[src/rtl/mips_pkg.sv]
// Shared fetch-stage types and constants for the MIPS core.
package mips_pkg;

  localparam int PC_W     = 32;
  localparam int BR_SHIFT = 2;

  typedef enum logic [1:0] {
    BOOT  = 2'd0,
    FETCH = 2'd1,
    HOLD  = 2'd2,
    FAULT = 2'd3
  } state_t;

  // Word-offset branch immediate -> sign-extended byte offset.
  function automatic logic [PC_W-1:0] br_byte_off(input logic [15:0] off);
    return {{(PC_W-16-BR_SHIFT){off[15]}}, off, {BR_SHIFT{1'b0}}};
  endfunction

endpackage

[src/rtl/pc_next_sel.sv]
// Next-PC selection: branch target, redirect priority mux, alignment check.
module pc_next_sel
  import mips_pkg::*;
(
  input  logic [PC_W-1:0] pc,
  input  logic            jump,
  input  logic [PC_W-1:0] jump_target,
  input  logic            branch,
  input  logic [15:0]     branch_off,
  input  logic            jr,
  input  logic [PC_W-1:0] jr_addr,
  input  logic            pend_vld,
  input  logic [PC_W-1:0] pend_addr,
  output logic [3:0]      pc_plus4_hi,
  output logic            redir_vld,
  output logic [PC_W-1:0] redir_addr,
  output logic [PC_W-1:0] next_pc,
  output logic            misaligned
);

  logic [PC_W-1:0] pc_plus4;
  logic [PC_W-1:0] br_tgt;

  assign pc_plus4    = pc + 32'd4;
  assign br_tgt      = pc_plus4 + br_byte_off(branch_off);
  assign pc_plus4_hi = pc_plus4[31:28];

  // Current-cycle redirect beats the stored one; jr > jump > branch.
  always_comb begin
    redir_vld  = jr | jump | branch;
    redir_addr = br_tgt;
    if (jr)        redir_addr = jr_addr;
    else if (jump) redir_addr = jump_target;

    next_pc = pc_plus4;
    if (redir_vld)     next_pc = redir_addr;
    else if (pend_vld) next_pc = pend_addr;

    misaligned = |next_pc[1:0];
  end

endmodule

[src/rtl/pc_sequencer.sv]
// Fetch-stage PC sequencer: holds the PC, drives the imem handshake and
// applies sequential/branch/jump/register-jump redirects.
module pc_sequencer
  import mips_pkg::*;
#(
  parameter logic [31:0] RESET_PC = 32'h0000_0000
) (
  input  logic        clk,
  input  logic        rst_n,
  input  logic        stall,
  input  logic        jump,
  input  logic [31:0] jump_target,
  input  logic        branch,
  input  logic [15:0] branch_off,
  input  logic        jr,
  input  logic [31:0] jr_addr,
  input  logic        imem_ready,
  output logic        imem_req,
  output logic [31:0] imem_addr,
  output logic [31:0] pc,
  output logic [3:0]  pc_plus4_hi,
  output logic        fetch_fire,
  output logic        fault
);

  state_t          state, state_nxt;
  logic            pend_vld;
  logic [PC_W-1:0] pend_addr;
  logic            redir_vld;
  logic [PC_W-1:0] redir_addr;
  logic [PC_W-1:0] next_pc;
  logic            misaligned;
  logic            advance;

  pc_next_sel u_sel (
    .pc          (pc),
    .jump        (jump),
    .jump_target (jump_target),
    .branch      (branch),
    .branch_off  (branch_off),
    .jr          (jr),
    .jr_addr     (jr_addr),
    .pend_vld    (pend_vld),
    .pend_addr   (pend_addr),
    .pc_plus4_hi (pc_plus4_hi),
    .redir_vld   (redir_vld),
    .redir_addr  (redir_addr),
    .next_pc     (next_pc),
    .misaligned  (misaligned)
  );

  assign advance   = (state == FETCH) && imem_ready && !stall;
  assign imem_addr = pc;

  // State register; reset forces BOOT so imem_req drops asynchronously.
  always_ff @(posedge clk or negedge rst_n) begin
    if (!rst_n) state <= BOOT;
    else        state <= state_nxt;
  end

  // Next-state and request decode.
  always_comb begin
    state_nxt = state;
    imem_req  = 1'b0;
    case (state)
      BOOT:  state_nxt = FETCH;
      FETCH: begin
        imem_req = 1'b1;
        if (imem_ready) begin
          if (stall)           state_nxt = HOLD;
          else if (misaligned) state_nxt = FAULT;
        end
      end
      HOLD:  if (!stall) state_nxt = FETCH;
      FAULT: state_nxt = FAULT;
      default: state_nxt = BOOT;
    endcase
  end

  // PC, pending redirect and status flags. A misaligned target never reaches
  // the PC; it only raises the sticky fault.
  always_ff @(posedge clk or negedge rst_n) begin
    if (!rst_n) begin
      pc         <= RESET_PC;
      pend_vld   <= 1'b0;
      pend_addr  <= '0;
      fetch_fire <= 1'b0;
      fault      <= 1'b0;
    end else begin
      fetch_fire <= 1'b0;
      if (advance) begin
        pend_vld <= 1'b0;
        if (misaligned) begin
          fault <= 1'b1;
        end else begin
          pc         <= next_pc;
          fetch_fire <= 1'b1;
        end
      end else if (redir_vld && state != FAULT) begin
        pend_vld  <= 1'b1;
        pend_addr <= redir_addr;
      end
    end
  end

endmodule

[config.mk]
export PLATFORM = ihp-sg13g2
export DESIGN_NAME = pc_sequencer
export DESIGN_NICKNAME = d
export VERILOG_FILES = /design/src/rtl/mips_pkg.sv /design/src/rtl/pc_next_sel.sv /design/src/rtl/pc_sequencer.sv
export SDC_FILE = /design/constraint.sdc
export NUM_CORES = 1
export LEC_CHECK = 0
export BUFFER_PORTS_ARGS = -buffer_cell sg13g2_buf_4
export CAP_MARGIN = 20
export CORE_ASPECT_RATIO = 0.7
export CORE_MARGIN = 20
export CORE_UTILIZATION = 60
export CTS_BUF_LIST = sg13g2_buf_4 sg13g2_buf_8
export DETAILED_ROUTE_END_ITERATION = 10
export GPL_ROUTABILITY_DRIVEN = 0
export PLACE_DENSITY_LB_ADDON = 0.1
export SLEW_MARGIN = 20
export SYNTH_ARGS = -nofsm -noshare
export SYNTH_HDL_FRONTEND = slang
export SYNTH_SLANG_ARGS = --single-unit
[constraint.sdc]
create_clock -name clk -period 2.7 [get_ports clk]
set_input_delay 0.135 -clock clk [delete_from_list [all_inputs] [get_ports clk]]
set_output_delay 0.135 -clock clk [all_outputs]
set_load 0.02 [all_outputs]
==> impl_metrics.env, run 1 <==
export IMPL_die_w_um=221
export IMPL_violations="fanout limit"
export IMPL_track_usage=0.140
export IMPL_rows=32
export IMPL_wl_metal4_mm=2.11
export IMPL_coreArea_mm2=0.0219
export IMPL_num_vias=8813
export IMPL_firstDrtPassIters=5
export IMPL_max_cap_viol_count=0
export IMPL_path_clk_slew_ps=30
export IMPL_yosys_warnings=1
export IMPL_grt_pass1_wl_mm=60.0
export IMPL_fin_crit_sh=0.962
export IMPL_period_needed_ps=2600
export IMPL_clockBufferDepth=2
export IMPL_syn2layout_area_growth_pct=17.4
export IMPL_clock_sinks=69
export IMPL_status="complete, but fails checks"
export IMPL_ant_nets=0
export IMPL_diodes=0
export IMPL_holdWs_ps=52.0
export IMPL_post_dp_hpwl_mm=32.3
export IMPL_antenna_found_initial=0
export IMPL_viasPerCell=6.84
export IMPL_synth_area_leaders="dfrbpq_1 (25%), o21ai_1 (9.9%), buf_1 (5.5%)"
export IMPL_synth_top_flop_cell="dfrbpq_1"
export IMPL_finalSetupTns_ps=0
export IMPL_synth_top_area_frac=0.245
export IMPL_syn_inst=1090
export IMPL_worstPathRequired_ps=2800
export IMPL_holdBufCountCts=0
export IMPL_p_leak_nw=459
export IMPL_synth_top_cell_by_area="dfrbpq_1"
export IMPL_max_vdd_ir_drop_mv=7.92
export IMPL_wl_metal3_mm=20.3
export IMPL_wl_per_cell_um=30.8
export IMPL_finish_utilization=0.740
export IMPL_grt_overflow_total=0
export IMPL_cts_tree="done"
export IMPL_seq_area_frac_synth=0.245
export IMPL_cp_arrival_ps=2700
export IMPL_drc_errors=0
export IMPL_hold_violations=0
export IMPL_nets=1367
export IMPL_fmax_mhz=385
export IMPL_path_class="flop to flop"
export IMPL_dieHeight_um=167
export IMPL_cts_buffers=17
export IMPL_grt_max_degree=17
export IMPL_worstSkewPairLatency_ps=240
export IMPL_tap_cells=0
export IMPL_cts_root_buf="buf_8"
export IMPL_wl_mm=39.7
export IMPL_drive_above_1_share=0.171
export IMPL_slew_headroom=0.825
export IMPL_postSynthAreaPerCell_um2=12.6
export IMPL_grt_pass1_vias=8753
export IMPL_synth_net_count=1177
export IMPL_setup_viol=0
export IMPL_hold_class="input port to flop"
export IMPL_synth_seq_cells=69
export IMPL_worstPathMaxFanout=6
export IMPL_die_area_mm2=0.0369
export IMPL_htreeDepth=4
export IMPL_io_pins=158
export IMPL_yosysUniqueCellTypes=40
export IMPL_cp_end_kind="flop"
export IMPL_drv_slew=0
export IMPL_synthesis_area_mm2=0.0138
export IMPL_drt_iter0_markers=543
export IMPL_fin_skew_ps=8.12
export IMPL_worstMarginPinSlew_ps=439
export IMPL_io_buffer_count=157
export IMPL_initial_core_util=0.630
export IMPL_synth_top_cells_by_count="o21ai_1 (150), buf_1 (105), nand2_1 (101)"
export IMPL_worst_setup_path_start_kind="flop"
export IMPL_p_per_area_mw_per_mm2=395
export IMPL_synthMostInstantiatedCell="o21ai_1"
export IMPL_drv_fanout=1
export IMPL_metal2_length_mm=16.5
[worst paths after layout]
path | from | end | slack (ps) | cells after the start
max | imem_addr[9] | imem_addr[30] | 100 | 13
min | stall | state[0] | 50 | 2
max reg2reg | imem_addr[9] | imem_addr[30] | 100 | 13
min reg2reg | fault | fault | 280 | 1
max in group asynchronous | rst_n | imem_addr[4] | 1750 | 4
min in group asynchronous | rst_n | imem_addr[17] | 130 | 1
[kinds of logic after synthesis]
group	Yosys count	share of synthesized area
DFF	69	0.245
and+or+nand+nor	432	0.293
buffers and inverters	190	0.131
xor gates and xnor gates	64	0.0674
AOI/OAI and AO/OA	303	0.222
muxes	32	0.0421
[per-layer routing]
metal   track usage  up-vias  part of all wire
Metal2        0.288     4079              0.42
Metal4      0.00449       47             0.053
Metal5      0.00920        -             0.021
Metal3        0.261      456              0.51
Metal1            -     4231                 -
[registers in the layout, indices dropped and copies added (netlist names)]
signal,cells
pend_addr,32
pend_vld,1
imem_addr,32
fault,1
state,2
fetch_fire,1
[placed cells by master, fill, tap and decap left out, types with 3 or more instances in the layout]
cell type,n
nor2_1,62
nand2b_1,31
a21o_1,23
a22oi_1,36
nor2_2,5
nor4_1,12
or3_1,11
or2_1,7
nand3_1,46
buf_1,137
nand2_1,101
buf_4,160
and4_1,11
dfrbpq_1,68
a21oi_2,3
inv_1,59
nor3_1,38
or4_1,4
xor2_1,14
a21oi_1,63
buf_2,12
o21ai_1,150
nor2b_1,7
and2_1,32
nor4_2,8
and3_1,15
xnor2_1,50
mux2_1,32
nand4_1,25
and4_2,3
a221oi_1,28
buf_8,17
nand3b_1,7
[power by group]
group,switching (mW),internal [mW],total (mW)
clock network,0.328,0.470,0.798
registers,0.266,1.98,2.24
logic,1.95,1.41,3.36
[worst max-delay path, stage by stage, from the launching register on]
cell and delay (ps):
dfrbpq_1 250, nand4_1 290, nor4_2 200, xor2_1 180, and2_1 170, nand2b_1 190, nor4_2 200, a221oi_1 120
buf_2 140, buf_1 130, o21ai_1 200, a21oi_1 110, nor3_1 180, o21ai_1 100
[metrics by stage]
step	instances	area [um^2]	setup slack, ps	power [mW]
4_1_cts	1269	16000	87.2	6.30
6_report	1289	16200	104	6.40
3_3_place_gp	1241	15500	207	5.43
2_1_floorplan	1090	13800	436	4.56
5_1_grt	1289	16200	-5.57	6.74
3_5_place_dp	1241	15500	90.3	5.49
[what timing repair did]
item	4_1_cts	5_1_grt
setup endpoints to repair	0	24
setup buffers	0	20
gates resized for setup	0	11
[area by class of cell]
type                    count  area, um^2
repair buffers            309        3430
clock inverters            11        59.9
clock buffers              17         401
fillers                  1086        5700
inverters                  52         298
multi-input cells         831        8630
flip-flops and latches     69        3380
No activity file was read; power rests on OpenSTA's default activity.
==> run 2, diff against run 1 <==
--- a/config.mk
+++ b/config.mk
@@ -15,2 +15,3 @@
 export GPL_ROUTABILITY_DRIVEN = 0
+export MAX_ROUTING_LAYER = Metal4
 export PLACE_DENSITY_LB_ADDON = 0.1
==> constraint.sdc (replaced) <==
create_clock -name clk -period 2.7 [get_ports clk]
set_input_delay 0.27 -clock clk [delete_from_list [all_inputs] [get_ports clk]]
set_output_delay 0.27 -clock clk [all_outputs]
set_load 0.02 [all_outputs]
==> run 2 against run 1 <==
  * Core utilization fell by 0.27 points
  * Sequential cell count unchanged
  * Cell count decreased by 0.62%
  * Non-clock buffer count is 8 lower
  * Critical endpoint is now imem_addr[16]
  * Highest routed layer is now Metal4
  * Sequential share of layout area up 0.064 points
  * Critical path type unchanged
  * Clock power decreased by 0.5%
  * Count of clock-buffer cells in the layout unchanged
  * Sequential power rose by 2%
  * The flow still finishes with violations (fanout limit)
==> impl_metrics.env, run 2 (same netlist as run 1, synthesis figures left out) <==
export IMPL_min_path_cells=2
export IMPL_drv_slew=0
export IMPL_viasPerCell=6.95
export IMPL_post_dp_hpwl_mm=32.0
export IMPL_worstSkewPairLatency_ps=230
export IMPL_p_per_area_mw_per_mm2=396
export IMPL_grt_pass1_wl_mm=59.7
export IMPL_clock_sinks=69
export IMPL_min_to="state[0]"
export IMPL_cts_tree="done"
export IMPL_reg2reg_depth=12
export IMPL_grt_overflow_total=0
export IMPL_pwr_share_clk=0.124
export IMPL_slew_headroom=0.817
export IMPL_r2r_end="imem_addr[16]"
export IMPL_rows=32
export IMPL_p_leak_nw=463
export IMPL_initial_core_util=0.630
export IMPL_path_class="flop to flop"
export IMPL_drive_above_1_share=0.168
export IMPL_violations="fanout limit"
export IMPL_holdBufCountCts=0
export IMPL_r2r_start="imem_addr[5]"
export IMPL_dieHeight_um=167
export IMPL_coreArea_mm2=0.0219
export IMPL_switching_share=0.399
export IMPL_syn2layout_area_growth_pct=17.0
export IMPL_status="complete, but fails checks"
export IMPL_fin_ws_ps=54.2
export IMPL_layout_commonest_cell="buf_4"
export IMPL_drv_fanout=1
export IMPL_p_comb_frac=0.519
export IMPL_post_place_cells=1244
export IMPL_switchingPower_mw=2.55
export IMPL_io_pins=158
export IMPL_clockBufferDepth=2
export IMPL_cts_root_buf="buf_8"
export IMPL_period_needed_ps=2650
export IMPL_min_from="stall"
export IMPL_num_vias=8897
export IMPL_hold_violations=0
export IMPL_place_ws_ps=108
export IMPL_worstPathRequired_ps=2790
export IMPL_firstDrtPassIters=5
export IMPL_wl_mm=39.5
export IMPL_ant_nets=0
export IMPL_fin_skew_ps=6.29
export IMPL_nets=1359
export IMPL_power_mw=6.39
export IMPL_grt_pass1_vias=8678
export IMPL_path_clk_slew_ps=30
export IMPL_die_w_um=221
export IMPL_diodes=0
export IMPL_power_frac_seq=0.356
export IMPL_cp_end_kind="flop"
export IMPL_worstMarginPinSlew_ps=460
export IMPL_htreeDepth=4
export IMPL_placed_area_mm2=0.0156
export IMPL_io_buffer_count=157
export IMPL_drt_iter0_markers=723
export IMPL_cp_arrival_ps=2740
export IMPL_worstPathMaxFanout=8
export IMPL_hold_class="input port to flop"
export IMPL_antenna_found_initial=0
export IMPL_internal_power_mw=3.84
export IMPL_rrSetupSlack_ps=50
export IMPL_design_area_mm2=0.0161
export IMPL_track_usage=0.192
export IMPL_worst_setup_path_start_kind="flop"
export IMPL_instances_no_fill=1281
export IMPL_tap_cells=0
export IMPL_fillers=1108
export IMPL_drc_errors=0
export IMPL_fin_crit_sh=0.980
export IMPL_grt_max_degree=17
export IMPL_finish_utilization=0.737
export IMPL_holdWs_ps=194
export IMPL_die_area_mm2=0.0369
export IMPL_finalSetupTns_ps=0
export IMPL_max_cap_viol_count=0
export IMPL_critPathLaunch="imem_addr[5]"
export IMPL_fmax_mhz=378
export IMPL_wl_per_cell_um=30.9
export IMPL_setup_viol=0
export IMPL_max_vdd_ir_drop_mv=10.9
export IMPL_final_cell_mix="buf_4 (159), o21ai_1 (150), buf_1 (130), nand2_1 (101), dfrbpq_1 (69)"
export IMPL_cts_buffers=17
[run 2: cell type report]
class	instances	area, um^2	share of cell area
inverters	52	296	0.0183
repair buffers	301	3370	0.209
flip-flops and latches	69	3380	0.210
multi-input cells	831	8620	0.534
clock buffers	17	401	0.0249
clock inverters	11	59.9	0.00371
[run 2: worst max path at each step]
| stage | to | cells past startpoint |
|---|---|---|
| 2_1_floorplan | imem_addr[29] | 14 |
| 3_3_place_gp | imem_addr[24] | 14 |
| 3_5_place_dp | imem_addr[19] | 11 |
| 4_1_cts | imem_addr[19] | 11 |
| 5_1_grt | imem_addr[24] | 14 |
| 6_report | imem_addr[16] | 12 |
[run 2: power groups by stage]
stage	logic [mW]	clock network [mW]	registers [mW]
after floorplan	2.30	0	2.26
after global placement	3.15	0	2.26
after detailed placement	3.21	0	2.27
after CTS	3.23	0.792	2.26
after global routing	3.57	0.834	2.31
final	3.32	0.794	2.28
[run 2: what timing repair did]
action | 4_1_cts | 5_1_grt
setup endpoints to repair | 0 | 32
setup buffers | 0 | 9
gates resized for setup | 0 | 6
[run 2: metal layers]
metal   routed length [um]  up-vias  share of wire  GRT usage
Metal5                   0        -              0          -
Metal3               20700      465           0.52      0.265
Metal4                2310        0          0.059    0.00165
Metal2               16500     4212           0.42      0.290
Metal1                   -     4220              -          -
[run 2: critical path, cell delays in order (launching register included)]
cell and delay (ps):
dfrbpq_1 250, buf_1 190, and4_2 220, a221oi_1 120, nor3_1 200, nand2_1 100
a221oi_1 250, or4_1 220, a21oi_1 150, o21ai_1 260, o21ai_1 180, a221oi_1 230
a22oi_1 130
==> run 3, diff against run 2 <==
- CORE_ASPECT_RATIO: 0.7 -> 1.5
- CORE_UTILIZATION: 60 -> 40
- CTS_BUF_LIST: sg13g2_buf_4 sg13g2_buf_8 -> sg13g2_buf_8
==> run 3 against run 2 <==
  * The flow still finishes with violations (fanout limit)
  * Power is 0.51% lower
  * Setup slack improved by 67 ps
  * Sequential cell count did not move
  * Critical path type unchanged
  * Wire length increased by 5.3%
  * Clock power grew 2%
  * Sequential power is 2% lower
  * Core utilization down 26 points
  * Die area rose by 39%
  * Critical endpoint is now imem_addr[29]
  * Count of clock-buffer cells in the layout is the same
  * Cell count increased by 1.3%
==> impl_metrics.env, run 3 (same netlist as run 1, synthesis figures left out) <==
export IMPL_final_cell_mix="buf_4 (162), o21ai_1 (150), buf_1 (147), nand2_1 (101), dfrbpq_1 (69)"
export IMPL_wl_per_cell_um=32.1
export IMPL_drt_iter0_markers=665
export IMPL_max_cap_viol_count=0
export IMPL_fmax_mhz=388
export IMPL_coreArea_mm2=0.0337
export IMPL_fin_crit_sh=0.955
export IMPL_track_usage=0.148
export IMPL_slowest_stage="a221oi_1"
export IMPL_holdBufCountCts=0
export IMPL_grt_pass1_wl_mm=61.3
export IMPL_grt_overflow_total=0
export IMPL_layout_commonest_cell="buf_4"
export IMPL_viasPerCell=6.68
export IMPL_initial_core_util=0.409
export IMPL_drive_above_1_share=0.164
export IMPL_clockBufferDepth=2
export IMPL_io_pins=158
export IMPL_tap_cells=0
export IMPL_hold_violations=0
export IMPL_nets=1376
export IMPL_ant_nets=0
export IMPL_fillers=2154
export IMPL_fin_skew_ps=13.0
export IMPL_path_cells="buf_2, and3_1, a221oi_1, nor3_1, a22oi_1, and4_2, or4_1, a221oi_1, nor2_2, a221oi_1, buf_2, nand4_1, nand3_1"
export IMPL_violations="fanout limit"
export IMPL_diodes=0
export IMPL_drc_errors=0
export IMPL_wl_mm=41.6
export IMPL_clock_sinks=69
export IMPL_power_mw=6.36
export IMPL_instances_no_fill=1298
export IMPL_reg2reg_depth=13
export IMPL_rows=59
export IMPL_status="complete, but fails checks"
export IMPL_cts_buffers=17
export IMPL_antenna_found_initial=0
export IMPL_p_leak_nw=1160
export IMPL_num_vias=8675
export IMPL_cp_arrival_ps=2690
export IMPL_worstPathMaxFanout=8
export IMPL_htreeDepth=4
export IMPL_firstDrtPassIters=4
export IMPL_cp_end_kind="flop"
export IMPL_cts_root_buf="buf_8"
export IMPL_grt_pass1_vias=8219
export IMPL_die_area_mm2=0.0512
export IMPL_hold_class="input port to flop"
export IMPL_max_vdd_ir_drop_mv=6.66
export IMPL_post_place_cells=1264
export IMPL_post_dp_hpwl_mm=34.3
export IMPL_p_per_area_mw_per_mm2=391
export IMPL_period_needed_ps=2580
export IMPL_path_class="flop to flop"
export IMPL_min_path_cells=2
export IMPL_drv_fanout=1
export IMPL_die_w_um=192
export IMPL_dieHeight_um=267
export IMPL_setup_viol=0
export IMPL_grt_max_degree=17
export IMPL_worstSkewPairLatency_ps=240
export IMPL_drv_slew=0
export IMPL_slew_headroom=0.822
export IMPL_worstMarginPinSlew_ps=447
export IMPL_critPathMostFrequentCell="a221oi_1"
export IMPL_io_buffer_count=157
export IMPL_path_clk_slew_ps=30
export IMPL_max_stage_delay_ps=350
export IMPL_syn2layout_area_growth_pct=17.9
export IMPL_worst_setup_path_start_kind="flop"
export IMPL_worstPathRequired_ps=2810
export IMPL_cts_tree="done"
## run 3: per-stage QoR
stage,setup slack (ps),utilization,TNS (ps),hold slack (ps),area (um^2)
global route,-13.2,0.482,-13.2,148,16300
CTS,101,0.480,0,152,16200
finish,121,0.482,0,186,16300
floorplan,436,-,0,263,13800
detailed placement,112,0.466,0,277,15700
global placement,181,0.466,0,273,15700
## run 3: metal layers
layer   wire (um)  share of wire  up-vias  track usage
Metal1          -              -     4270            -
Metal2      22700           0.55     4039        0.295
Metal3      16100           0.39      366        0.145
Metal4       2770          0.066        0      0.00369
Metal5          0              0        -            -
## run 3: path summary, 6_finish.rpt
path / startpoint / end / slack [ps]
setup / recovery: imem_addr[5] / imem_addr[29] / 120
hold / removal: stall / state[0] / 190
setup reg to reg: imem_addr[5] / imem_addr[29] / 120
hold reg to reg: fault / fault / 280
max in group asynchronous: rst_n / pend_addr[28] / 1730
min in group asynchronous: rst_n / pend_addr[26] / 230
## run 3: worst max-delay path: cells and delay by family, from the launching register on
| kind | cells | cell delay, ps |
|---|---|---|
| simple gates | 7 | 1110 |
| flops | 1 | 260 |
| buf+inv | 2 | 310 |
| compound gates | 4 | 790 |
## run 3: final cells by class
cell class	instances	area (um^2)	area share
Multi-Input combinational cell	831	8620	0.530
Sequential cell	69	3380	0.208
Clock buffer	17	401	0.0247
Clock inverter	11	59.9	0.00368
Timing Repair Buffer	318	3500	0.215
Inverter	52	296	0.0182
## run 3: power by group
part,switching [mW],internal [mW],total (mW)
combinational,1.90,1.41,3.31
sequential,0.268,1.97,2.24
clock,0.335,0.470,0.807
## run 3: timing repair
item | in CTS | in global routing
resized for setup | 0 | 2
endpoints found under the setup margin | 0 | 21
hold endpoints to repair | 0 | 0
setup buffers | 0 | 6
